Note: the PDK is modified. The flow below ran on ASAP7 with modified .lib files, in which the cells' delays, pin capacitances and power were randomly rescaled. The results are therefore not those of the original ASAP7. The other PDK files (.lef, .gds, wire RC) are unchanged.

--- config.mk ---
export PLATFORM = asap7
export DESIGN_NAME = apb_slave_regs
export DESIGN_NICKNAME = d
export VERILOG_FILES = /design/src/rtl/apb_slave_regs_pkg.sv /design/src/rtl/apb_regs_decode.sv /design/src/rtl/apb_slave_regs.sv
export SDC_FILE = /design/constraint.sdc
export NUM_CORES = 1
export LEC_CHECK = 0
export BUFFER_PORTS_ARGS = -buffer_cell BUFx2_ASAP7_75t_R
export CORE_ASPECT_RATIO = 0.5
export CORE_MARGIN = 1.2
export CORE_UTILIZATION = 65
export CORNER = TC
export DETAILED_ROUTE_END_ITERATION = 16
export PLACE_DENSITY = 0.88
export SKIP_LAST_GASP = 1
export SYNTH_ARGS = -nofsm -noshare
export SYNTH_HDL_FRONTEND = slang
export SYNTH_SLANG_ARGS = --single-unit
export TC_NLDM_LIB_FILES = /design/modified/asap7sc7p5t_AO_RVT_TT_nldm_211120.lib /design/modified/asap7sc7p5t_INVBUF_RVT_TT_nldm_220122.lib /design/modified/asap7sc7p5t_OA_RVT_TT_nldm_211120.lib /design/modified/asap7sc7p5t_SIMPLE_RVT_TT_nldm_211120.lib /design/modified/asap7sc7p5t_SEQ_RVT_TT_nldm_220123.lib
--- constraint.sdc ---
# times in ps, capacitances in fF
create_clock -name PCLK -period 2590 [get_ports PCLK]
set_input_delay 259 -clock PCLK [delete_from_list [all_inputs] [get_ports PCLK]]
set_output_delay 259 -clock PCLK [all_outputs]
set_load 5 [all_outputs]
--- src/rtl/apb_slave_regs_pkg.sv ---
// Shared definitions for the APB3 register-file completer: register offsets,
// FSM states, register-select encoding and reset constants.
package apb_slave_regs_pkg;

    localparam logic [7:0] CTRL_OFF   = 8'h00;
    localparam logic [7:0] STATUS_OFF = 8'h04;
    localparam logic [7:0] WCNT_OFF   = 8'h08;
    localparam logic [7:0] ID_OFF     = 8'h0C;
    localparam logic [7:0] DATA0_OFF  = 8'h10;
    localparam logic [7:0] DATA1_OFF  = 8'h14;
    localparam logic [7:0] DATA2_OFF  = 8'h18;
    localparam logic [7:0] DATA3_OFF  = 8'h1C;

    localparam int NUM_REGS = 8;

    localparam logic [3:0] CTRL_SPARE_RST = 4'h0;
    localparam logic       STATUS_RST     = 1'b0;

    typedef enum logic {
        IDLE,
        ACCESS
    } state_t;

    // Encoding matches offset[4:2], so the one-hot select bit is sel[offset[4:2]].
    typedef enum logic [2:0] {
        SEL_CTRL,
        SEL_STATUS,
        SEL_WCNT,
        SEL_ID,
        SEL_DATA0,
        SEL_DATA1,
        SEL_DATA2,
        SEL_DATA3
    } reg_sel_t;

    function automatic logic [7:0] ctrl_reset_value(input logic [3:0] ws);
        return {CTRL_SPARE_RST, ws};
    endfunction

endpackage

--- src/rtl/apb_regs_decode.sv ---
// Combinational decode of a latched register offset into a one-hot select,
// plus the address and read-only-write error flags.
module apb_regs_decode
    import apb_slave_regs_pkg::*;
(
    input  logic [7:0]          offset,
    input  logic                write,
    output logic [NUM_REGS-1:0] sel,
    output logic                rd_only,
    output logic                addr_err
);

    always_comb begin
        // NOTE: every output gets a default before any branch, so no path can leave one unassigned and infer a latch.
        sel      = '0;
        rd_only  = 1'b0;
        addr_err = 1'b0;
        if ((offset[1:0] != 2'b00) || (offset > DATA3_OFF)) begin
            addr_err = 1'b1;
        end else begin
            sel[offset[4:2]] = 1'b1;
            rd_only = write && ((offset == WCNT_OFF) || (offset == ID_OFF));
        end
    end

endmodule

--- src/rtl/apb_slave_regs.sv ---
// APB3 completer terminating transfers into a small register file with a
// programmable wait-state count and PSLVERR on bad accesses.
module apb_slave_regs
    import apb_slave_regs_pkg::*;
#(
    parameter int          ADDR_W   = 32,
    parameter int          DATA_W   = 32,
    parameter logic [3:0]  DEF_WAIT = 4'd1,
    parameter logic [31:0] ID_VALUE = 32'hA9B0_0001
) (
    input  logic              PCLK,
    input  logic              PRESET,
    input  logic              PSEL,
    input  logic              PENABLE,
    input  logic              PWRITE,
    input  logic [ADDR_W-1:0] PADDR,
    input  logic [DATA_W-1:0] PWDATA,
    output logic [DATA_W-1:0] PRDATA,
    output logic              PREADY,
    output logic              PSLVERR,
    output logic              proto_err
);

    state_t state, state_nxt;

    logic [7:0]        req_off;
    logic              req_write;
    logic [DATA_W-1:0] req_wdata;
    logic [3:0]        wcnt;

    logic [7:0]        ctrl;
    logic              status_proto;
    logic [15:0]       wr_count;
    logic [DATA_W-1:0] data_q [4];

    logic [NUM_REGS-1:0] sel;
    logic                rd_only;
    logic                addr_err;
    logic                acc_err;

    logic              latch_req;
    logic              wcnt_dec;
    logic              commit;
    logic              proto_set;
    logic              ready;
    logic [DATA_W-1:0] rdata;

    // The interconnect decodes PSEL, so the upper address bits carry no information here.
    logic unused_paddr_hi;
    assign unused_paddr_hi = ^PADDR[ADDR_W-1:8];

    apb_regs_decode u_decode (
        .offset   (req_off),
        .write    (req_write),
        .sel      (sel),
        .rd_only  (rd_only),
        .addr_err (addr_err)
    );

    assign acc_err = addr_err | rd_only;

    always_ff @(posedge PCLK or posedge PRESET) begin
        // NOTE: sequential state uses <= so every flop samples pre-edge values regardless of block order.
        if (PRESET) state <= IDLE;
        else        state <= state_nxt;
    end

    always_comb begin
        state_nxt = state;
        latch_req = 1'b0;
        wcnt_dec  = 1'b0;
        commit    = 1'b0;
        proto_set = 1'b0;
        ready     = 1'b0;
        case (state)
            IDLE: begin
                if (PSEL && !PENABLE) begin
                    latch_req = 1'b1;
                    state_nxt = ACCESS;
                end else if (PSEL && PENABLE) begin
                    proto_set = 1'b1;
                end
            end
            ACCESS: begin
                if (PSEL && PENABLE) begin
                    if (wcnt == 4'd0) begin
                        ready     = 1'b1;
                        commit    = req_write && !acc_err;
                        state_nxt = IDLE;
                    end else begin
                        wcnt_dec = 1'b1;
                    end
                end else begin
                    // Requester abandoned the access phase: flag it and drop the request.
                    proto_set = 1'b1;
                    state_nxt = IDLE;
                end
            end
            default: state_nxt = IDLE;
        endcase
    end

    always_ff @(posedge PCLK or posedge PRESET) begin
        if (PRESET) begin
            req_off   <= 8'h00;
            req_write <= 1'b0;
            req_wdata <= '0;
            wcnt      <= 4'd0;
        end else if (latch_req) begin
            req_off   <= PADDR[7:0];
            req_write <= PWRITE;
            req_wdata <= PWDATA;
            wcnt      <= ctrl[3:0];
        end else if (wcnt_dec) begin
            wcnt <= wcnt - 4'd1;
        end
    end

    always_ff @(posedge PCLK or posedge PRESET) begin
        if (PRESET) begin
            ctrl     <= ctrl_reset_value(DEF_WAIT);
            wr_count <= 16'h0000;
            // NOTE: the DATA registers are individual flops with a defined reset value, not a RAM, so clearing them here is intended.
            for (int i = 0; i < 4; i++) data_q[i] <= '0;
        end else if (commit) begin
            if (sel[SEL_CTRL])  ctrl      <= req_wdata[7:0];
            if (sel[SEL_DATA0]) data_q[0] <= req_wdata;
            if (sel[SEL_DATA1]) data_q[1] <= req_wdata;
            if (sel[SEL_DATA2]) data_q[2] <= req_wdata;
            if (sel[SEL_DATA3]) data_q[3] <= req_wdata;
            wr_count <= wr_count + 16'd1;
        end
    end

    // Set has priority over the write-1-to-clear.
    always_ff @(posedge PCLK or posedge PRESET) begin
        if (PRESET)
            status_proto <= STATUS_RST;
        else if (proto_set)
            status_proto <= 1'b1;
        else if (commit && sel[SEL_STATUS] && req_wdata[0])
            status_proto <= 1'b0;
    end

    always_comb begin
        rdata = '0;
        if (sel[SEL_CTRL])   rdata = {{(DATA_W-8){1'b0}}, ctrl};
        if (sel[SEL_STATUS]) rdata = {{(DATA_W-1){1'b0}}, status_proto};
        if (sel[SEL_WCNT])   rdata = {{(DATA_W-16){1'b0}}, wr_count};
        if (sel[SEL_ID])     rdata = ID_VALUE;
        if (sel[SEL_DATA0])  rdata = data_q[0];
        if (sel[SEL_DATA1])  rdata = data_q[1];
        if (sel[SEL_DATA2])  rdata = data_q[2];
        if (sel[SEL_DATA3])  rdata = data_q[3];
    end

    assign PREADY    = ready;
    assign PSLVERR   = ready && acc_err;
    assign PRDATA    = (ready && !acc_err && !req_write) ? rdata : '0;
    assign proto_err = status_proto;

endmodule

--- asap7_excerpts/config.mk ---
# Excerpt of asap7/config.mk
# A value set with ?= is a default, which the design's own settings replace.
export DONT_USE_CELLS          = *x1p*_ASAP7* *xp*_ASAP7*
export DONT_USE_CELLS          += SDF* ICG*
export IO_PLACER_H             ?= M4
export IO_PLACER_V             ?= M5
export PLACE_DENSITY ?= 0.60
export MIN_ROUTING_LAYER       ?= M2
export MIN_CLK_ROUTING_LAYER   ?= M4
export MAX_ROUTING_LAYER       ?= M7
--- asap7_excerpts/tech.lef ---
# Excerpt of asap7/lef/asap7_tech_1x_201209.lef
LAYER M2
  TYPE ROUTING ;
  DIRECTION HORIZONTAL ;
  WIDTH 0.018 ;
  PITCH 0.045 0.036 ;
END M2
LAYER M3
  TYPE ROUTING ;
  DIRECTION VERTICAL ;
  PITCH 0.036 ;
  WIDTH 0.018 ;
END M3
LAYER M4
  TYPE ROUTING ;
  DIRECTION HORIZONTAL ;
  PITCH 0.048 ;
  WIDTH 0.024 ;
END M4
LAYER M5
  TYPE ROUTING ;
  DIRECTION VERTICAL ;
  PITCH 0.048 ;
  WIDTH 0.024 ;
END M5
LAYER M6
  TYPE ROUTING ;
  DIRECTION HORIZONTAL ;
  PITCH 0.064 ;
  WIDTH 0.032 ;
END M6
LAYER M7
  TYPE ROUTING ;
  DIRECTION VERTICAL ;
  PITCH 0.064 ;
  WIDTH 0.032 ;
  TYPE ROUTING ;
  DIRECTION VERTICAL ;
END M7
# Excerpt of asap7/lef/asap7sc7p5t_28_R_1x_220121a.lef
SITE asap7sc7p5t
  CLASS CORE ;
  SIZE 0.054 BY 0.270 ;
END asap7sc7p5t
--- asap7_excerpts/setRC.tcl ---
# Excerpt of asap7/setRC.tcl
# kohm/um and fF/um, for estimates until the routed wires are extracted.
set_layer_rc -layer M2 -resistance 4.62311E-02 -capacitance 1.84542E-01
set_layer_rc -layer M3 -resistance 3.63251E-02 -capacitance 1.53955E-01
set_layer_rc -layer M4 -resistance 2.03083E-02 -capacitance 1.89434E-01
set_layer_rc -layer M5 -resistance 1.93005E-02 -capacitance 1.71593E-01
set_layer_rc -layer M6 -resistance 1.18619E-02 -capacitance 1.76146E-01
set_layer_rc -layer M7 -resistance 1.25311E-02 -capacitance 1.47030E-01
set_wire_rc -signal -resistance 3.23151E-02 -capacitance 1.73323E-01
set_wire_rc -clock -resistance 5.13971E-02 -capacitance 1.44549E-01
--- asap7_excerpts/modified/cells.lib ---
/* modified .lib (not the original values) */
/* Excerpt of the modified library that the flow read. It holds, for a selection of cell families,
   the type with the most instances after synthesis of the first run. It also covers part of the
   worst setup path after layout of the first run. Delay tables are given for some arcs of that
   path, cut to the rows and columns near its slews and loads. Of an arc's conditions, only those
   that set its delay on the path are kept. The other tables are samples, cut to their first index
   points. All files have the units and conditions of the first. Everything else is left out. */
/* /design/modified/asap7sc7p5t_AO_RVT_TT_nldm_211120.lib (modified) */
library (asap7sc7p5t_AO_RVT_TT_nldm_211120) {
  delay_model : table_lookup;
  capacitive_load_unit (1,ff);
  leakage_power_unit : "1pW";
  time_unit : "1ps";
  voltage_unit : "1V";
  nom_voltage : 0.7;
  lu_table_template (delay_template_7x7_x1) {
    variable_1 : input_net_transition;
    variable_2 : total_output_net_capacitance;
  }
  power_lut_template (power_template_7x7_x1) {
    variable_1 : input_transition_time;
    variable_2 : total_output_net_capacitance;
  }
  cell (AO32x1_ASAP7_75t_R) {
    area : 0.11664;
    pin (Y) {
      direction : output;
      function : "(A1 * A2 * A3) + (B1 * B2)";
      timing () {
        related_pin : "A3";
        timing_sense : positive_unate;
        timing_type : combinational;
        when : "(A1 * A2 * B1 * !B2)";
        cell_fall (delay_template_7x7_x1) {
          index_1 ("10, 20, 40");
          index_2 ("0.72, 1.44, 2.88");
          values ( \
            "45.9437, 50.9981, 59.4246", \
            "49.8627, 54.9296, 63.3849", \
            "57.4504, 62.5207, 70.971" \
          );
        }
      }
    }
    pin (A1) {
      direction : input;
      capacitance : 0.678239;
    }
    pin (A2) {
      direction : input;
      capacitance : 0.562777;
    }
    pin (A3) {
      direction : input;
      capacitance : 0.628191;
    }
    pin (B1) {
      direction : input;
      capacitance : 0.598119;
    }
    pin (B2) {
      direction : input;
      capacitance : 0.54153;
    }
  }
  cell (AOI21x1_ASAP7_75t_R) {
    area : 0.11664;
    leakage_power () {
      value : 55.862;
    }
    pin (Y) {
      direction : output;
      function : "(!A1 * !B) + (!A2 * !B)";
      internal_power () {
        related_pin : "B";
        when : "(!A1 * !A2)";
        rise_power (power_template_7x7_x1) {
          index_1 ("5, 10");
          index_2 ("0.36, 0.72, 1.44");
          values ( \
            "0.230828, 0.23442, 0.238802", \
            "0.2256, 0.230067, 0.234108" \
          );
        }
      }
    }
    pin (A1) {
      direction : input;
      capacitance : 1.5019;
    }
    pin (A2) {
      direction : input;
      capacitance : 1.30044;
    }
    pin (B) {
      direction : input;
      capacitance : 1.5314;
    }
  }
}
/* /design/modified/asap7sc7p5t_INVBUF_RVT_TT_nldm_220122.lib (modified) */
library (asap7sc7p5t_INVBUF_RVT_TT_nldm_211120) {
  lu_table_template (delay_template_7x7_x1) {
    variable_1 : input_net_transition;
    variable_2 : total_output_net_capacitance;
  }
  cell (BUFx2_ASAP7_75t_R) {
    area : 0.0729;
    leakage_power () {
      value : 70.9415;
    }
    pin (Y) {
      direction : output;
      function : "A";
      timing () {
        related_pin : "A";
        timing_sense : positive_unate;
        timing_type : combinational;
        cell_rise (delay_template_7x7_x1) {
          index_1 ("20, 40, 80");
          index_2 ("2.88, 5.76, 11.52");
          values ( \
            "44.3961, 54.8711, 74.8894", \
            "54.0096, 64.5938, 84.6978", \
            "66.9691, 77.6301, 97.8421" \
          );
        }
      }
    }
    pin (A) {
      direction : input;
      capacitance : 0.486194;
    }
  }
  cell (INVx1_ASAP7_75t_R) {
    area : 0.04374;
    leakage_power () {
      value : 19.9519;
    }
    pin (Y) {
      direction : output;
      function : "!A";
      timing () {
        related_pin : "A";
        timing_sense : negative_unate;
        timing_type : combinational;
        cell_fall (delay_template_7x7_x1) {
          index_1 ("160, 320");
          index_2 ("5.76, 11.52");
          values ( \
            "89.8569, 129.902", \
            "120.313, 175.796" \
          );
        }
      }
    }
    pin (A) {
      direction : input;
      capacitance : 0.644725;
    }
  }
}
/* /design/modified/asap7sc7p5t_OA_RVT_TT_nldm_211120.lib (modified) */
library (asap7sc7p5t_OA_RVT_TT_nldm_211120) {
  lu_table_template (delay_template_7x7_x1) {
    variable_1 : input_net_transition;
    variable_2 : total_output_net_capacitance;
  }
  cell (OA21x2_ASAP7_75t_R) {
    area : 0.10206;
    leakage_power () {
      value : 97.8021;
    }
    pin (Y) {
      direction : output;
      function : "(A1 * B) + (A2 * B)";
      timing () {
        related_pin : "A2";
        timing_sense : positive_unate;
        timing_type : combinational;
        cell_fall (delay_template_7x7_x1) {
          index_1 ("80, 160");
          index_2 ("1.44, 2.88, 5.76");
          values ( \
            "56.2371, 61.081, 68.8984", \
            "72.1015, 77.3059, 85.5451" \
          );
        }
      }
    }
    pin (A1) {
      direction : input;
      capacitance : 0.75437;
    }
    pin (A2) {
      direction : input;
      capacitance : 0.795452;
    }
    pin (B) {
      direction : input;
      capacitance : 0.778809;
    }
  }
}
/* /design/modified/asap7sc7p5t_SIMPLE_RVT_TT_nldm_211120.lib (modified) */
library (asap7sc7p5t_SIMPLE_RVT_TT_nldm_211120) {
  lu_table_template (delay_template_7x7_x1) {
    variable_1 : input_net_transition;
    variable_2 : total_output_net_capacitance;
  }
  power_lut_template (power_template_7x7_x1) {
    variable_1 : input_transition_time;
    variable_2 : total_output_net_capacitance;
  }
  cell (AND3x1_ASAP7_75t_R) {
    area : 0.08748;
    leakage_power () {
      value : 62.4712;
    }
    pin (Y) {
      direction : output;
      function : "(A * B * C)";
      timing () {
        related_pin : "A";
        timing_sense : positive_unate;
        timing_type : combinational;
        cell_rise (delay_template_7x7_x1) {
          index_1 ("5, 10, 20");
          index_2 ("0.72, 1.44");
          values ( \
            "26.9409, 31.5933", \
            "28.5348, 33.2453", \
            "32.0601, 36.6352" \
          );
        }
      }
      internal_power () {
        related_pin : "C";
        rise_power (power_template_7x7_x1) {
          index_1 ("5, 10");
          index_2 ("0.72, 1.44, 2.88");
          values ( \
            "0.0740353, 0.0772649, 0.080736", \
            "0.0716008, 0.0746823, 0.0781743" \
          );
        }
      }
    }
    pin (A) {
      direction : input;
      capacitance : 0.572062;
    }
    pin (B) {
      direction : input;
      capacitance : 0.536425;
    }
    pin (C) {
      direction : input;
      capacitance : 0.535721;
    }
  }
  cell (NAND2x1_ASAP7_75t_R) {
    area : 0.08748;
    leakage_power () {
      value : 52.9166;
    }
    pin (Y) {
      direction : output;
      function : "(!A) + (!B)";
      timing () {
        related_pin : "A";
        timing_sense : negative_unate;
        timing_type : combinational;
        cell_rise (delay_template_7x7_x1) {
          index_1 ("5, 10, 20");
          index_2 ("0.72, 1.44");
          values ( \
            "12.4525, 16.0096", \
            "14.511, 18.1848", \
            "18.9008, 22.5054" \
          );
        }
      }
    }
    pin (A) {
      direction : input;
      capacitance : 0.960478;
    }
    pin (B) {
      direction : input;
      capacitance : 0.960621;
    }
  }
  cell (NOR2x1_ASAP7_75t_R) {
    area : 0.08748;
    leakage_power () {
      value : 32.0045;
    }
    pin (Y) {
      direction : output;
      function : "(!A * !B)";
      timing () {
        related_pin : "B";
        timing_sense : negative_unate;
        timing_type : combinational;
        cell_rise (delay_template_7x7_x1) {
          index_1 ("20, 40");
          index_2 ("0.72, 1.44");
          values ( \
            "16.084, 20.731", \
            "20.535, 26.7422" \
          );
        }
      }
    }
    pin (A) {
      direction : input;
      capacitance : 1.06144;
    }
    pin (B) {
      direction : input;
      capacitance : 1.07821;
    }
  }
  cell (OR3x1_ASAP7_75t_R) {
    area : 0.08748;
    leakage_power () {
      value : 80.0171;
    }
    pin (Y) {
      direction : output;
      function : "(A) + (B) + (C)";
    }
    pin (A) {
      direction : input;
      capacitance : 0.544188;
    }
    pin (B) {
      direction : input;
      capacitance : 0.508817;
    }
    pin (C) {
      direction : input;
      capacitance : 0.50908;
    }
  }
  cell (OR5x1_ASAP7_75t_R) {
    area : 0.11664;
    pin (Y) {
      direction : output;
      function : "(A) + (B) + (C) + (D) + (E)";
      timing () {
        related_pin : "A";
        timing_sense : positive_unate;
        timing_type : combinational;
        cell_fall (delay_template_7x7_x1) {
          index_1 ("80, 160, 320");
          index_2 ("5.76, 11.52, 23.04");
          values ( \
            "139.145, 175.348, 243.476", \
            "162.968, 200.172, 268.755", \
            "198.005, 235.302, 304.2" \
          );
        }
      }
    }
    pin (A) {
      direction : input;
      capacitance : 0.475328;
    }
    pin (B) {
      direction : input;
      capacitance : 0.432094;
    }
    pin (C) {
      direction : input;
      capacitance : 0.430566;
    }
    pin (D) {
      direction : input;
      capacitance : 0.431145;
    }
    pin (E) {
      direction : input;
      capacitance : 0.465468;
    }
  }
  cell (TIEHIx1_ASAP7_75t_R) {
    area : 0.04374;
    leakage_power () {
      value : 0.596246;
    }
    pin (H) {
      direction : output;
      function : "1";
    }
  }
  cell (XOR2x2_ASAP7_75t_R) {
    area : 0.16038;
    leakage_power () {
      value : 119.647;
    }
    pin (Y) {
      direction : output;
      function : "(A * !B) + (!A * B)";
      timing () {
        related_pin : "A";
        timing_sense : positive_unate;
        timing_type : combinational;
        when : "!B";
        cell_rise (delay_template_7x7_x1) {
          index_1 ("5, 10");
          index_2 ("1.44, 2.88, 5.76");
          values ( \
            "30.2365, 35.3645, 44.153", \
            "31.8199, 36.9444, 45.7327" \
          );
        }
      }
    }
    pin (A) {
      direction : input;
      capacitance : 0.930045;
    }
    pin (B) {
      direction : input;
      capacitance : 0.981751;
    }
  }
}
/* /design/modified/asap7sc7p5t_SEQ_RVT_TT_nldm_220123.lib (modified) */
library (asap7sc7p5t_SEQ_RVT_TT_nldm_220123) {
  lu_table_template (delay_template_7x7) {
    variable_1 : input_net_transition;
    variable_2 : total_output_net_capacitance;
  }
  power_lut_template (passive_power_template_7x1) {
    variable_1 : input_transition_time;
  }
  cell (DFFASRHQNx1_ASAP7_75t_R) {
    area : 0.37908;
    leakage_power () {
      value : 181.79;
    }
    pin (QN) {
      direction : output;
      function : "IQN";
      timing () {
        related_pin : "CLK";
        timing_sense : non_unate;
        timing_type : rising_edge;
        cell_rise (delay_template_7x7) {
          index_1 ("20, 40");
          index_2 ("5.76, 11.52");
          values ( \
            "119.56, 154.064", \
            "127.481, 161.951" \
          );
        }
      }
    }
    pin (CLK) {
      direction : input;
      capacitance : 0.518447;
      internal_power () {
        when : "(!D * !RESETN * !SETN * !QN)";
        rise_power (passive_power_template_7x1) {
          index_1 ("5, 10, 20");
          values ( \
            "0.229632, 0.227133, 0.222936" \
          );
        }
      }
    }
    pin (D) {
      direction : input;
      capacitance : 0.62908;
    }
    pin (RESETN) {
      direction : input;
      capacitance : 0.828565;
    }
    pin (SETN) {
      direction : input;
      capacitance : 1.20898;
    }
    ff (IQN,IQNN) {
      clear : "!SETN";
      clocked_on : "CLK";
      next_state : "!D";
      preset : "!RESETN";
    }
  }
}
The following results are with the modified .lib, not the original.
After elaboration in Yosys (flattened, before gate mapping). Cells that the tools add are included.

Add/sub/neg operators: 2. Order comparisons: 3. Eq/ne operators: 2. Multiplexer cells: 34. Bitwise gates (word level): 2. Reduce and logical (&&, ||, !) cells: 24.

Operators with widths (number): $mux 32 (8); $mux 1 (19); $add 16x1->16 const B (1); $eq 8x4->1 const B (2); $mux 8 (2); $logic_and 1x1->1 (10); $reduce_and 2->1 (5); $gt 8x5->1 const B (1); $mux 4 (2); $reduce_bool 2->1 (3); $logic_not 4->1 (1); $lt 3x4->1 const B (1); $pmux 1 s2 (2); $sub 4x1->4 const B (1); $demux 1 s3 (1); $ge 3x1->1 const B (1); $logic_not 1->1 (3); $logic_or 1x1->1 (2); $not 1->1 (1); $or 1x1->1 (1).

Bits in registers: 199. Input bits: 69. Output and inout bits: 35. Word-level logic and storage cells: 79.

Depth between registers and ports, before layout. Gate-level depths: netlist of the first run.

Depth in word-level cells: 14. Depth in mapped cells: 8. Gate-level depth less buffers: 5.

By module. Synthesis of the first run repeated with hierarchy kept, for this count alone.

Cell total of the unflattened synthesis: 997. Area, all modules: 151.297 µm².

Modules (own cells, without submodules): apb_slave_regs (instances 1, cells an instance 981, area an instance 149.503 µm², seq. area each 75.437 µm²); apb_regs_decode (instances 1, cells an instance 16, area an instance 1.793 µm², seq. area each 0.000 µm²).

Worst setup path before layout of the first run. No wires, ideal clock.

Kind: input to output. Start: input PSEL. End: output PRDATA[11]. Arrival time: 657.1 ps. Data required time: 2331.0 ps. Path slack: 1673.9 ps. Cell stages on the path: 6. Path buffers: 2. Cells stage by stage: INVx1 -> OR3x1 -> OR3x1 -> BUFx2 -> BUFx2 -> AOI211x1.

Longest elaborated chain between the ends: 6.

RTL lines: start: declaration (line apb_slave_regs.sv:13) `input logic PSEL,`; $logic_and 1x1->1 (line apb_slave_regs.sv:85) `if (PSEL && PENABLE) begin`; $mux 1 (line apb_slave_regs.sv:85); $mux 1 (line apb_slave_regs.sv:75) `case (state)`; $logic_and 1x1->1 (2 in a row) (line apb_slave_regs.sv:159) `assign PRDATA = (ready && !acc_err && !req_write) ? rdata : '0;`; $mux 32 (line apb_slave_regs.sv:159); end: declaration (line apb_slave_regs.sv:18) `output logic [DATA_W-1:0] PRDATA,`.

Every way passes these cells.

Worst setup path after layout of the first run.
Start: register req_off[2]. End: output PRDATA[4].

Longest elaborated chain between the ends: 14. Elaborated cells between the ends (all ways): 27. Those cells by class: 3 x order compare; 2 x eq/ne; 14 x mux; 1 x bitwise; 7 x reduce/logical.

RTL lines: start: declaration (line apb_slave_regs.sv:26) `logic [7:0] req_off;`; start signal: assignment (line apb_slave_regs.sv:110) `req_off <= PADDR[7:0];`; $lt 3x4->1 (implied by the code) or $ge 3x1->1 (tied branches) (line apb_regs_decode.sv:21) `sel[offset[4:2]] = 1'b1;`; $logic_and 1x1->1 (implied by the code) (line apb_regs_decode.sv:21); $mux 1 (implied by the code) (line apb_regs_decode.sv:21); $demux 1 s3 (line apb_regs_decode.sv:21); $mux 8 (line apb_regs_decode.sv:18) `if ((offset[1:0] != 2'b00) || (offset > DATA3_OFF)) begin`; $mux 8 (line apb_slave_regs.sv:147) `if (sel[SEL_CTRL]) rdata = {{(DATA_W-8){1'b0}}, ctrl};`; $mux 32 (line apb_slave_regs.sv:148) `if (sel[SEL_STATUS]) rdata = {{(DATA_W-1){1'b0}}, status_proto};`; $mux 32 (line apb_slave_regs.sv:149) `if (sel[SEL_WCNT]) rdata = {{(DATA_W-16){1'b0}}, wr_count};`; $mux 32 (line apb_slave_regs.sv:150) `if (sel[SEL_ID]) rdata = ID_VALUE;`; $mux 32 (line apb_slave_regs.sv:151) `if (sel[SEL_DATA0]) rdata = data_q[0];`; $mux 32 (line apb_slave_regs.sv:152) `if (sel[SEL_DATA1]) rdata = data_q[1];`; $mux 32 (line apb_slave_regs.sv:153) `if (sel[SEL_DATA2]) rdata = data_q[2];`; $mux 32 (line apb_slave_regs.sv:154) `if (sel[SEL_DATA3]) rdata = data_q[3];`; $mux 32 (*) (line apb_slave_regs.sv:159).

Every way passes the cells marked *; elsewhere a longest branch is shown, timed or not.

Use of the excerpt's cells after synthesis of the first run.
Cells by type: DFFASRHQNx1 (number 199, area of all instances 75.437 µm²); AOI21x1 (number 136, area of all instances 15.863 µm²); AND3x1 (number 135, area of all instances 11.810 µm²); BUFx2 (number 73, area of all instances 5.322 µm²); NAND2x1 (number 53, area of all instances 4.636 µm²); OA21x2 (number 50, area of all instances 5.103 µm²); OR3x1 (number 19, area of all instances 1.662 µm²); INVx1 (number 17, area of all instances 0.744 µm²); XOR2x2 (number 13, area of all instances 2.085 µm²); NOR2x1 (number 12, area of all instances 1.050 µm²); OR5x1 (number 9, area of all instances 1.050 µm²); AO32x1 (number 5, area of all instances 0.583 µm²); TIEHIx1 (number 1, area of all instances 0.044 µm²); other types (20) (number 165, area of all instances 20.499 µm²); total (number 887, area of all instances 145.887 µm²).

Cell delays on the worst setup path of the routed design of the first run. Loads are pin plus wire capacitance. Wire resistance can move a delay away from a plain table lookup.

Kind: register to output. Clock arrival at the launching flip-flop: 159.7 ps.

Arcs: DFFASRHQNx1 (arc CLK -> QN, edge in and out rise -> rise, input wire delay 0.0 ps, slew at the input 34.0 ps, output load 11.26 fF, arc delay 157.2 ps); INVx1 (arc A -> Y, edge in and out rise -> fall, input wire delay 1.8 ps, slew at the input 160.9 ps, output load 9.17 fF, arc delay 112.5 ps); OR5x1 (arc A -> Y, edge in and out fall -> fall, input wire delay 1.5 ps, slew at the input 145.7 ps, output load 12.08 fF, arc delay 197.0 ps); BUFx3 (arc A -> Y, edge in and out fall -> fall, input wire delay 3.9 ps, slew at the input 176.2 ps, output load 18.67 fF, arc delay 123.9 ps); OA21x2 (arc A2 -> Y, edge in and out fall -> fall, input wire delay 7.4 ps, slew at the input 95.0 ps, output load 0.66 fF, arc delay 56.5 ps); AO32x1 (arc A3 -> Y, edge in and out fall -> fall, input wire delay 0.0 ps, slew at the input 15.2 ps, output load 1.16 fF, arc delay 51.1 ps); NOR2x1 (arc B -> Y, edge in and out fall -> rise, input wire delay 0.0 ps, slew at the input 26.2 ps, output load 0.84 fF, arc delay 18.3 ps); BUFx2 (arc A -> Y, edge in and out rise -> rise, input wire delay 0.1 ps, slew at the input 39.7 ps, output load 5.18 fF, arc delay 62.0 ps).

Arrival time: 953.5 ps. Data required time: 2331.0 ps. Path slack: 1377.5 ps.

The following results are with the modified .lib, not the original.
==> flow_summary_export.csv, run 1 <==
group,metric,value,unit
synth,synth.distinct_cells,33,
cts,holdBufCountCts,0,
die,core,216.6,sq um
pwr,swShare,0.2882,
drt,drc,0,
critical_path,startpoint_type,"flip-flop",
drt,m2Wirelength,958,um
synth,synth_seq_area_share,0.5171,
finish,drive_gt1_frac,0.2465,
drt,wl_m4,491,um
synth,yosys-top-cells-area,"DFFASRHQNx1 52%, AOI21x1 11%, AND3x1 8.1%, BUFx2 3.6%, OA21x2 3.5%",
critical_path,r2r_end,"data_q[21]$_DFFE_PP0P_",
worst_hold_path,min_path_cells,1,
pwr,switchingPower,51.77,uW
cts,clock-sinks,199,
drt,wire_per_inst,2.572,um
placed_design,hpwl,1984,um
sta,skew,9.220,ps
sta,setup_viol,0,
pwr,intPower,127.8,uW
cts,path_clk_slew,34,ps
cts,cts-resized-gates,0,
pwr,p_comb_frac,0.105,
die,fp-row-count,38,
sta,fin_crit_sh,0.4681,
drt,wl,3097,um
worst_hold_path,holdPathEnd,"data_q[32]$_DFFE_PP0P_",
grt,grt_max_degree,87,
cts,clk_latency,161,ps
job,max_cap_viol_count,0,
synth,yosys.area.top_type,"DFFASRHQNx1",
cts,cts_tree,"built",
grt,grt_usage,0.1243,
cts,cts_max_level,4,
sta,relSlewSlack,0.01456,
die,die_x,23.59,um
sta,hold_ws,87.46,ps
grt,grt.overflow.total,0,
worst_hold_path,hold_path.startpoint,"data_q[32]$_DFFE_PP0P_",
die,start_util,0.6734,
placed_design,port_buffers,79,
sta,slew_viol_final,0,
outcome,outcome,"complete, no violations",
sta,fin_crit,1213,ps
critical_path,crit_required,2331,ps
die,chipHeight,12.99,um
critical_path,r2r_cells,6,
critical_path,critPathCaptureType,"output port",
synth,netlist.area_leader.share,0.5171,
pwr,powerDensity,1102,nW/um^2
worst_hold_path,hold_path_class,"reg2reg",
drt,ant_nets,0,
sta,hold_violations,0,
critical_path,rr_startpoint,"req_off[2]$_DFFE_PP0P_",
drt,wl_m3,1567,um
die,ios,104,
finish,postLayoutCoreUtil,0.7527,
drt,vias_per_cell,8.412,
synth,synthCells,887,
drt,drt_first_pass_iters,4,
pwr,p_seq_frac,0.441,
finish,fillers,1002,
sta,fin_setup_tns,0,ps
grt,grt_pass1_vias,9174,
pwr,vdd_ir_drop_max,0.8208,mV
cts,cts_setup_buffers,0,
critical_path,critical_path.max_fanout,16,
sta,max_freq,824.7,MHz
finish,area_growth,11.76,%
finish,diodes,0,
synth,syn-mean-instance-area,0.1645,sq um
die,die-area,306.5,sq um
pwr,clkPwrFrac,0.454,
cts,numCtsBuffers,17,
critical_path,crit_type,"reg2out",
finish,final_net_count,1187,
synth,syn_area,145.9,sq um
drt,drt_iter0_drc,246,
placed_design,gp_congestion,0.5688,
cts,cts-root-buf,"BUFx4",
finish,final_cell_mix,"199 x DFFASRHQNx1, 199 x TIEHIx1, 136 x AOI21x1, 135 x AND3x1, 79 x BUFx2",
pwr,p_leak,71.90,nW
synth,synth-seq-cells,199,
synth,ys_warn_count,1,
critical_path,rrSetupSlack,1755,ps
grt,grt_pass1_wl,4862,um
drt,vias,10130,
cts,clockBufferDepth,2,
sta,worst_slew_pin_slew,315.3,ps
critical_path,worstPathArrival,954,ps
sta,rsz0062_at_grt,"no",
==> Yosys cell counts (all sizes together) <==
| cell type | n |
|---|---|
| OA22 | 24 |
| INV | 18 |
| NAND3 | 1 |
| OR2 | 10 |
| XNOR2 | 4 |
| DFFASRHQN | 199 |
| OA211 | 25 |
| AO22 | 1 |
| OR3 | 19 |
| OA21 | 50 |
| OAI21 | 5 |
| NOR2 | 12 |
| BUF | 86 |
| AND4 | 6 |
| OR4 | 9 |
| AO21 | 13 |
| AO221 | 1 |
| TIEHI | 1 |
| AOI211 | 17 |
| AND2 | 14 |
| NAND2 | 53 |
| AOI221 | 5 |
| AND5 | 5 |
| AO32 | 5 |
| AND3 | 135 |
| OR5 | 9 |
| OAI22 | 4 |
| OA222 | 7 |
| AOI21 | 136 |
| XOR2 | 13 |
==> cell families after synthesis <==
logic type / after synthesis / share of synthesized area
simple gates: 273 / 0.1685
buf+inv: 104 / 0.05027
other cells: 1 / 0.0002998
flops: 199 / 0.5171
xor+xnor: 17 / 0.01869
compound gates: 293 / 0.2452
==> metal layers <==
layer | vias up | global-route usage | share of wire
M5 | 0 | 0.02591 | 0.026
M2 | 5625 | 0.2956 | 0.31
M7 | - | 0 | 0
M4 | 90 | 0.03242 | 0.16
M3 | 952 | 0.2566 | 0.51
M1 | 3461 | - | -
M6 | 0 | 0 | 0
==> registers in the layout, indices dropped and copies added, names as in the netlist <==
register	count
req_off	8
proto_err	1
data_q	128
wcnt	4
req_write	1
ctrl	8
state	1
wr_count	16
req_wdata	32
==> power groups by stage <==
stage,sequential (mW),combinational [mW],clock (mW)
after floorplan,0.0800,0.0185,0
after global routing,0.0797,0.0198,0.0841
after global placement,0.0814,0.0181,0
final,0.0793,0.0188,0.0815
after detailed placement,0.0816,0.0184,0
after CTS,0.0792,0.0185,0.0815
==> stage by stage <==
step | instance area (sq um) | setup slack, ps | total power, mW | std cells
floorplan | 154.5 | 1023 | 0.09854 | 1085
global placement | 158.1 | 1459 | 0.09947 | 1175
detailed placement | 158.1 | 1454 | 0.09993 | 1175
CTS | 163.0 | 1383 | 0.1792 | 1204
global route | 163.0 | 1349 | 0.1835 | 1204
finish | 163.0 | 1378 | 0.1796 | 1204
==> layout make-up <==
type	instances	area [sq um]	area share
Sequential cell	199	75.44	0.4627
Multi-Input combinational cell	583	63.07	0.3868
Tie cell	199	8.704	0.05338
Timing Repair Buffer	100	7.771	0.04766
Clock buffer	26	4.768	0.02924
Tap cell	76	2.216	0.01359
Inverter	18	0.8602	0.005276
Clock inverter	3	0.2187	0.001341
==> worst max-delay path, stage by stage (launching register included) <==
cell and delay, ps:
DFFASRHQNx1 157, INVx1 113, OR5x1 197, BUFx3 124, OA21x2 57, AO32x1 51, NOR2x1 18, BUFx2 62
==> worst max-delay path by stage <==
stage	start	end	slack, ps	depth (start not counted)
floorplan	PRESET	ctrl[0]$_DFFE_PP1P_	1023	1
global placement	PSEL	PRDATA[17]	1459	8
finish	req_off[2]$_DFFE_PP0P_	PRDATA[4]	1378	7
detailed placement	PSEL	PRDATA[17]	1454	8
CTS	req_off[2]$_DFFE_PP0P_	PRDATA[6]	1383	7
global route	req_off[2]$_DFFE_PP0P_	PRDATA[6]	1349	7
No activity file was read; power rests on OpenSTA's default activity.
==> run 2: changes to the inputs <==
--- a/config.mk
+++ b/config.mk
@@ -5,13 +5,14 @@
 export SDC_FILE = /design/constraint.sdc
 export NUM_CORES = 1
 export LEC_CHECK = 0
+export ABC_AREA = 1
 export BUFFER_PORTS_ARGS = -buffer_cell BUFx2_ASAP7_75t_R
 export CORE_ASPECT_RATIO = 0.5
 export CORE_MARGIN = 1.2
-export CORE_UTILIZATION = 65
+export CORE_UTILIZATION = 61
 export CORNER = TC
 export DETAILED_ROUTE_END_ITERATION = 16
-export PLACE_DENSITY = 0.88
+export PLACE_DENSITY = 0.83
 export SKIP_LAST_GASP = 1
 export SYNTH_ARGS = -nofsm -noshare
 export SYNTH_HDL_FRONTEND = slang
==> constraint.sdc (replaced) <==
# times in ps, capacitances in fF
create_clock -name PCLK -period 1160 [get_ports PCLK]
set_input_delay 116 -clock PCLK [delete_from_list [all_inputs] [get_ports PCLK]]
set_output_delay 116 -clock PCLK [all_outputs]
set_load 5 [all_outputs]
The following results are with the modified .lib, not the original.
==> run 2 against run 1 <==
Compared with the run above: setup slack got worse by 1100 ps; sequential power increased by 94%; critical path type unchanged; die area increased by 14%; worst hold slack got worse by 82 ps; sequential cell count unchanged; cell count increased by 19%; wire length decreased by 1.4%; cell area increased by 10%; register-to-register slack got worse by 1300 ps; total power increased to 2.5 times the previous value.
==> flow_summary_export.csv, run 2 <==
group,metric,value,unit
synth,yosys-top-cells-area,"DFFASRHQNx1 47%, NAND2x1 9.8%, OAI21x1 8.3%, OA21x2 5.3%, NOR2x1 4.3%",
critical_path,critical_path.max_fanout,23,
die,fp-row-count,41,
synth,ys_top_cells_by_count,"199 x DFFASRHQNx1, 179 x NAND2x1, 129 x INVx1",
drt,vias,10320,
finish,drive_gt1_frac,0.2315,
pwr,p_comb_frac,0.122,
critical_path,startpoint_type,"flip-flop",
synth,async_reset_ff_frac,1.000,
finish,diodes,0,
drt,drc,0,
die,die_x,25.25,um
drt,ant_nets,0,
critical_path,crit_type,"reg2out",
sta,relSlewSlack,0.1274,
critical_path,r2r_cells,9,
sta,worst_slew_pin_slew,279.2,ps
cts,clock-sinks,199,
finish,finalInstanceArea,179.4,sq um
die,chipHeight,13.83,um
cts,clockBufferDepth,2,
synth,syn_area,159.3,sq um
finish,stdcell_count,1430,
pwr,clkPwrFrac,0.539,
drt,drt_iter0_drc,294,
sta,fin_setup_tns,0,ps
drt,wire_per_inst,2.135,um
grt,grt.overflow.total,0,
synth,syn-mean-instance-area,0.1475,sq um
synth,synth_seq_area_share,0.4736,
pwr,vdd_ir_drop_max,1.375,mV
finish,top_regs,"data_q x128, req_wdata x32, wr_count x16",
placed_design,hpwl,1999,um
sta,rsz0062_at_grt,"no",
sta,hold_violations,0,
grt,grt_max_degree,65,
synth,netlist.area_leader.share,0.4736,
pwr,p_leak,79.80,nW
cts,cts_setup_buffers,0,
finish,area_growth,12.65,%
sta,setup_viol,0,
finish,top_register,"data_q",
placed_design,gp_congestion,0.5509,
synth,synth.distinct_cells,33,
die,die-area,349.1,sq um
pwr,p_seq_frac,0.339,
critical_path,rrSetupSlack,472,ps
cts,cts_max_level,4,
synth,synthCells,1080,
pwr,power,453.5,uW
critical_path,rr_startpoint,"req_off[4]$_DFFE_PP0P_",
job,max_cap_viol_count,0,
placed_design,port_buffers,79,
worst_hold_path,hold_path_class,"in2reg",
outcome,outcome,"complete, no violations",
pwr,intPower,313.3,uW
cts,numCtsBuffers,17,
cts,cts_tree,"built",
finish,final_net_count,1407,
critical_path,worstPathArrival,766,ps
synth,synthFlopType,"DFFASRHQNx1",
cts,path_clk_slew,28,ps
sta,slew_viol_final,0,
die,core,252.3,sq um
drt,vias_per_cell,7.217,
grt,grt_pass1_vias,9436,
placed_design,placed_cells,1381,
cts,cts-resized-gates,0,
pwr,switchingPower,140.1,uW
critical_path,critPathCaptureType,"output port",
sta,max_freq,1134,MHz
sta,fin_crit_sh,0.7601,
synth,synth_most_common_cell,"DFFASRHQNx1",
synth,yosys.area.top_type,"DFFASRHQNx1",
finish,largest_reg_flops,128,
critical_path,cp-startpoint,"req_off[2]$_DFFE_PP0P_",
cts,cts-root-buf,"BUFx8",
drt,drt_first_pass_iters,4,
drt,wl,3053,um
sta,fin_crit,881.7,ps
synth,ys_warn_count,1,
grt,grt_usage,0.1080,
synth,synth-seq-cells,199,
critical_path,r2r_end,"data_q[78]$_DFFE_PP0P_",
cts,clk_latency,149,ps
grt,grt_pass1_wl,4876,um
critical_path,crit_required,1044,ps
die,ios,104,
placed_design,dpl-instance-area,170.8,sq um
finish,final_cell_mix,"199 x DFFASRHQNx1, 199 x TIEHIx1, 179 x NAND2x1, 127 x INVx1, 114 x OAI21x1",
critical_path,crit_path_end,"PRDATA[25]",
pwr,powerDensity,2527,nW/um^2
die,start_util,0.6314,
pwr,swShare,0.3089,
sta,skew,14.51,ps
## run 2: cell count changes in the layout (fill, tap and decap cells not counted), sizes merged, moves of 14 or more
| cell | change |
|---|---|
| INV | +116 |
| NAND2 | +161 |
| AO21 | +37 |
| AOI211 | -16 |
| NAND3 | +14 |
| OA21 | +32 |
| OA211 | -25 |
| OAI21 | +109 |
| OR3 | -18 |
| AND3 | -103 |
| NOR2 | +71 |
| AOI21 | -102 |
## run 2: final cells by class
cell class                      count  area (sq um)
Clock buffer                       24         6.721
Tap cell                           82         2.391
Multi-Input combinational cell    674         70.77
Inverter                          132         5.992
Sequential cell                   199         75.44
Fill cell                        1271         72.84
Tie cell                          199         8.704
Timing Repair Buffer              115         8.967
Clock inverter                      5        0.4374
## run 2: how the worst min path moves through the flow
stage	slack, ps	start	end	cells past startpoint
floorplan	84	proto_err$_DFFE_PP0P_	proto_err$_DFFE_PP0P_	1
global placement	87	proto_err$_DFFE_PP0P_	proto_err$_DFFE_PP0P_	1
detailed placement	88	ctrl[3]$_DFFE_PP0P_	wcnt[3]$_DFFE_PP0P_	1
CTS	0.6	PWDATA[18]	req_wdata[18]$_DFFE_PP0P_	2
global route	0.2	PWDATA[20]	req_wdata[20]$_DFFE_PP0P_	2
finish	5	PWDATA[12]	req_wdata[12]$_DFFE_PP0P_	2
## run 2: worst max-delay path, cell delays in order (launching register included)
cell         delay (ps)
DFFASRHQNx1         130
INVx1                63
AND3x1               53
INVx3                65
BUFx3               140
OAI21x1              40
INVx1                32
AOI21x1              22
BUFx2                58
## run 2: cell families after synthesis
logic type | count (synthesis) | share of synthesized area
buf+inv | 206 | 0.08175
other cells | 1 | 0.0002746
xor+xnor | 11 | 0.01108
flops | 199 | 0.4736
simple gates | 359 | 0.2226
compound gates | 304 | 0.2106
## run 2: what timing repair did
item | CTS | global route
hold buffers | 7 | 13
endpoints found under the hold margin | 19 | 13
endpoints found under the setup margin | 0 | 0
## run 2: per-layer routing
metal | wire length (um) | track usage | share of wire | up-vias
M1 | - | - | - | 3740
M5 | 73 | 0.02366 | 0.024 | 0
M6 | 0 | 0 | 0 | 0
M2 | 1085 | 0.2565 | 0.36 | 5804
M7 | 0 | 0 | 0 | -
M4 | 333 | 0.02663 | 0.11 | 81
M3 | 1562 | 0.2227 | 0.51 | 696
## run 2: stage by stage
step                      utilization  setup WS, ps  hold WS, ps
after floorplan                     -         387.3        84.04
after global placement         0.6771         443.6        86.84
after detailed placement       0.6771         446.3        87.50
after CTS                      0.7075         286.6       0.6360
after global routing           0.7112         250.8       0.1516
final                          0.7112         278.3        5.278
## run 2: power by group through the flow
| stage | Sequential (mW) | Combinational, mW | Clock, mW |
|---|---|---|---|
| after global routing | 0.154 | 0.0585 | 0.252 |
| final | 0.154 | 0.0554 | 0.244 |
| after CTS | 0.154 | 0.0541 | 0.245 |
| after global placement | 0.157 | 0.0527 | 0 |
| after floorplan | 0.148 | 0.0584 | 0 |
| after detailed placement | 0.158 | 0.0534 | 0 |
==> run 3: changes to the inputs <==
==> constraint.sdc (replaced) <==
# times in ps, capacitances in fF
create_clock -name PCLK -period 915 [get_ports PCLK]
set_input_delay 91.5 -clock PCLK [delete_from_list [all_inputs] [get_ports PCLK]]
set_output_delay 91.5 -clock PCLK [all_outputs]
set_load 5 [all_outputs]
The following results are with the modified .lib, not the original.
==> run 3 against run 2 <==
Compared with the run above: clock power is 21% higher; critical path depth down 1; critical path type unchanged; largest cell class unchanged; largest power group unchanged; total power increased by 24%.
==> flow_summary_export.csv, run 3 (synthesis gave the netlist of run 2 again) <==
group,metric,value,unit
outcome,outcome,"complete, no violations",
critical_path,worstPathArrival,770,ps
critical_path,critPathCaptureType,"output port",
sta,skew,14.05,ps
pwr,p_seq_frac,0.346,
critical_path,startpoint_type,"flip-flop",
cts,numCtsBuffers,17,
worst_hold_path,hold_path_class,"in2reg",
finish,top_register,"data_q",
sta,max_freq,1160,MHz
sta,fin_crit,861.9,ps
drt,wl_m4,364,um
cts,cts_setup_buffers,0,
finish,diodes,0,
cts,cts-resized-gates,0,
grt,grt.overflow.total,0,
drt,vias,10340,
die,chipHeight,13.83,um
sta,hold_violations,0,
die,die-area,349.1,sq um
cts,cts_max_level,4,
job,max_cap_viol_count,0,
sta,setup_viol,0,
critical_path,crit_type,"reg2out",
pwr,vdd_ir_drop_max,1.745,mV
drt,drc,0,
cts,clockBufferDepth,2,
cts,clock-sinks,199,
cts,clk_latency,148,ps
finish,fillers,1242,
placed_design,hpwl,1993,um
drt,vias_per_cell,7.087,
pwr,p_comb_frac,0.129,
pwr,swShare,0.3067,
sta,fin_crit_sh,0.9420,
pwr,switchingPower,172.4,uW
critical_path,crit_required,824,ps
pwr,intPower,389.5,uW
sta,relSlewSlack,0.1688,
die,start_util,0.6314,
critical_path,critical_path.max_fanout,12,
finish,final_cell_mix,"199 x DFFASRHQNx1, 199 x TIEHIx1, 179 x NAND2x1, 127 x INVx1, 124 x BUFx2",
critical_path,r2r_cells,7,
drt,wire_per_inst,2.062,um
die,die_x,25.25,um
sta,rsz0062_at_grt,"no",
sta,fin_setup_tns,0,ps
grt,grt_usage,0.1067,
grt,grt_pass1_wl,4842,um
sta,slew_viol_final,0,
placed_design,dpl-instance-area,171.2,sq um
finish,final_net_count,1435,
cts,cts-root-buf,"BUFx8",
pwr,clkPwrFrac,0.525,
finish,drive_gt1_frac,0.2476,
worst_hold_path,min_path_cells,3,
drt,wl_m3,1495,um
drt,drt_iter0_drc,304,
die,fp-row-count,41,
finish,largest_reg_flops,128,
drt,ant_nets,0,
pwr,powerDensity,3100,nW/um^2
die,ios,104,
placed_design,gp_congestion,0.5633,
finish,postLayoutCoreUtil,0.7186,
drt,wl,3008,um
finish,finalInstanceArea,181.3,sq um
pwr,p_leak,80.93,nW
drt,m2Wirelength,1064,um
cts,cts_tree,"built",
finish,area_growth,13.81,%
finish,top_regs,"data_q x128, req_wdata x32, wr_count x16",
grt,grt_pass1_vias,9463,
sta,worst_slew_pin_slew,266.0,ps
cts,path_clk_slew,27,ps
drt,drt_first_pass_iters,4,
grt,grt_max_degree,71,
placed_design,port_buffers,79,
die,core,252.3,sq um
critical_path,rrSetupSlack,217,ps
[run 3: routing by layer]
metal | global-route usage | up-vias
M7 | 0 | -
M2 | 0.2582 | 5719
M1 | - | 3798
M4 | 0.02444 | 93
M6 | 0 | 0
M3 | 0.2133 | 728
M5 | 0.02926 | 2
[run 3: path summary, 6_finish.rpt]
path / to / from
max in group asynchronous: data_q[68]$_DFFE_PP0P_ / PRESET
setup / recovery: PRDATA[31] / req_off[2]$_DFFE_PP0P_
setup reg to reg: data_q[107]$_DFFE_PP0P_ / req_off[3]$_DFFE_PP0P_
hold reg to reg: data_q[30]$_DFFE_PP0P_ / req_wdata[30]$_DFFE_PP0P_
min in group asynchronous: req_wdata[25]$_DFFE_PP0P_ / PRESET
hold / removal: req_wdata[2]$_DFFE_PP0P_ / PWDATA[2]
[run 3: worst max-delay path, cell delays in order, from the launching register on]
cell	delay (ps)
DFFASRHQNx1	131
INVx1	67
NOR2x2	69
NAND2x1	116
BUFx3	105
OA22x2	53
AOI21x1	20
BUFx2	62
[run 3: cell type report]
class / instances / area, sq um / area share
multi-input combinational: 674 / 70.77 / 0.3904
clock inverter: 3 / 0.2187 / 0.001206
timing repair buffer: 143 / 11.17 / 0.06161
sequential: 199 / 75.44 / 0.4162
tie: 199 / 8.704 / 0.04802
clock buffer: 27 / 6.590 / 0.03635
inverter: 132 / 5.992 / 0.03306
tap: 82 / 2.391 / 0.01319
[run 3: timing repair]
| action | CTS | global route |
|---|---|---|
| setup endpoints to repair | 0 | 0 |
| hold endpoints to repair | 101 | 1 |
| hold buffers | 44 | 1 |
[run 3: through the flow]
step	setup WS, ps	std cells	total power [mW]	hold slack, ps
after detailed placement	217.4	1384	0.2671	86.36
final	53.08	1459	0.5620	8.495
after CTS	58.60	1458	0.5628	5.341
after floorplan	166.8	1278	0.2613	84.04
after global placement	219.8	1384	0.2662	87.02
after global routing	33.97	1459	0.5779	4.991
[run 3: power by group through the flow]
stage                     sequential, mW  clock (mW)  combinational [mW]
final                              0.195       0.295              0.0725
after global routing               0.196       0.306              0.0763
after CTS                          0.195       0.297              0.0717
after detailed placement           0.200           0              0.0676
after global placement             0.200           0              0.0667
after floorplan                    0.187           0              0.0740
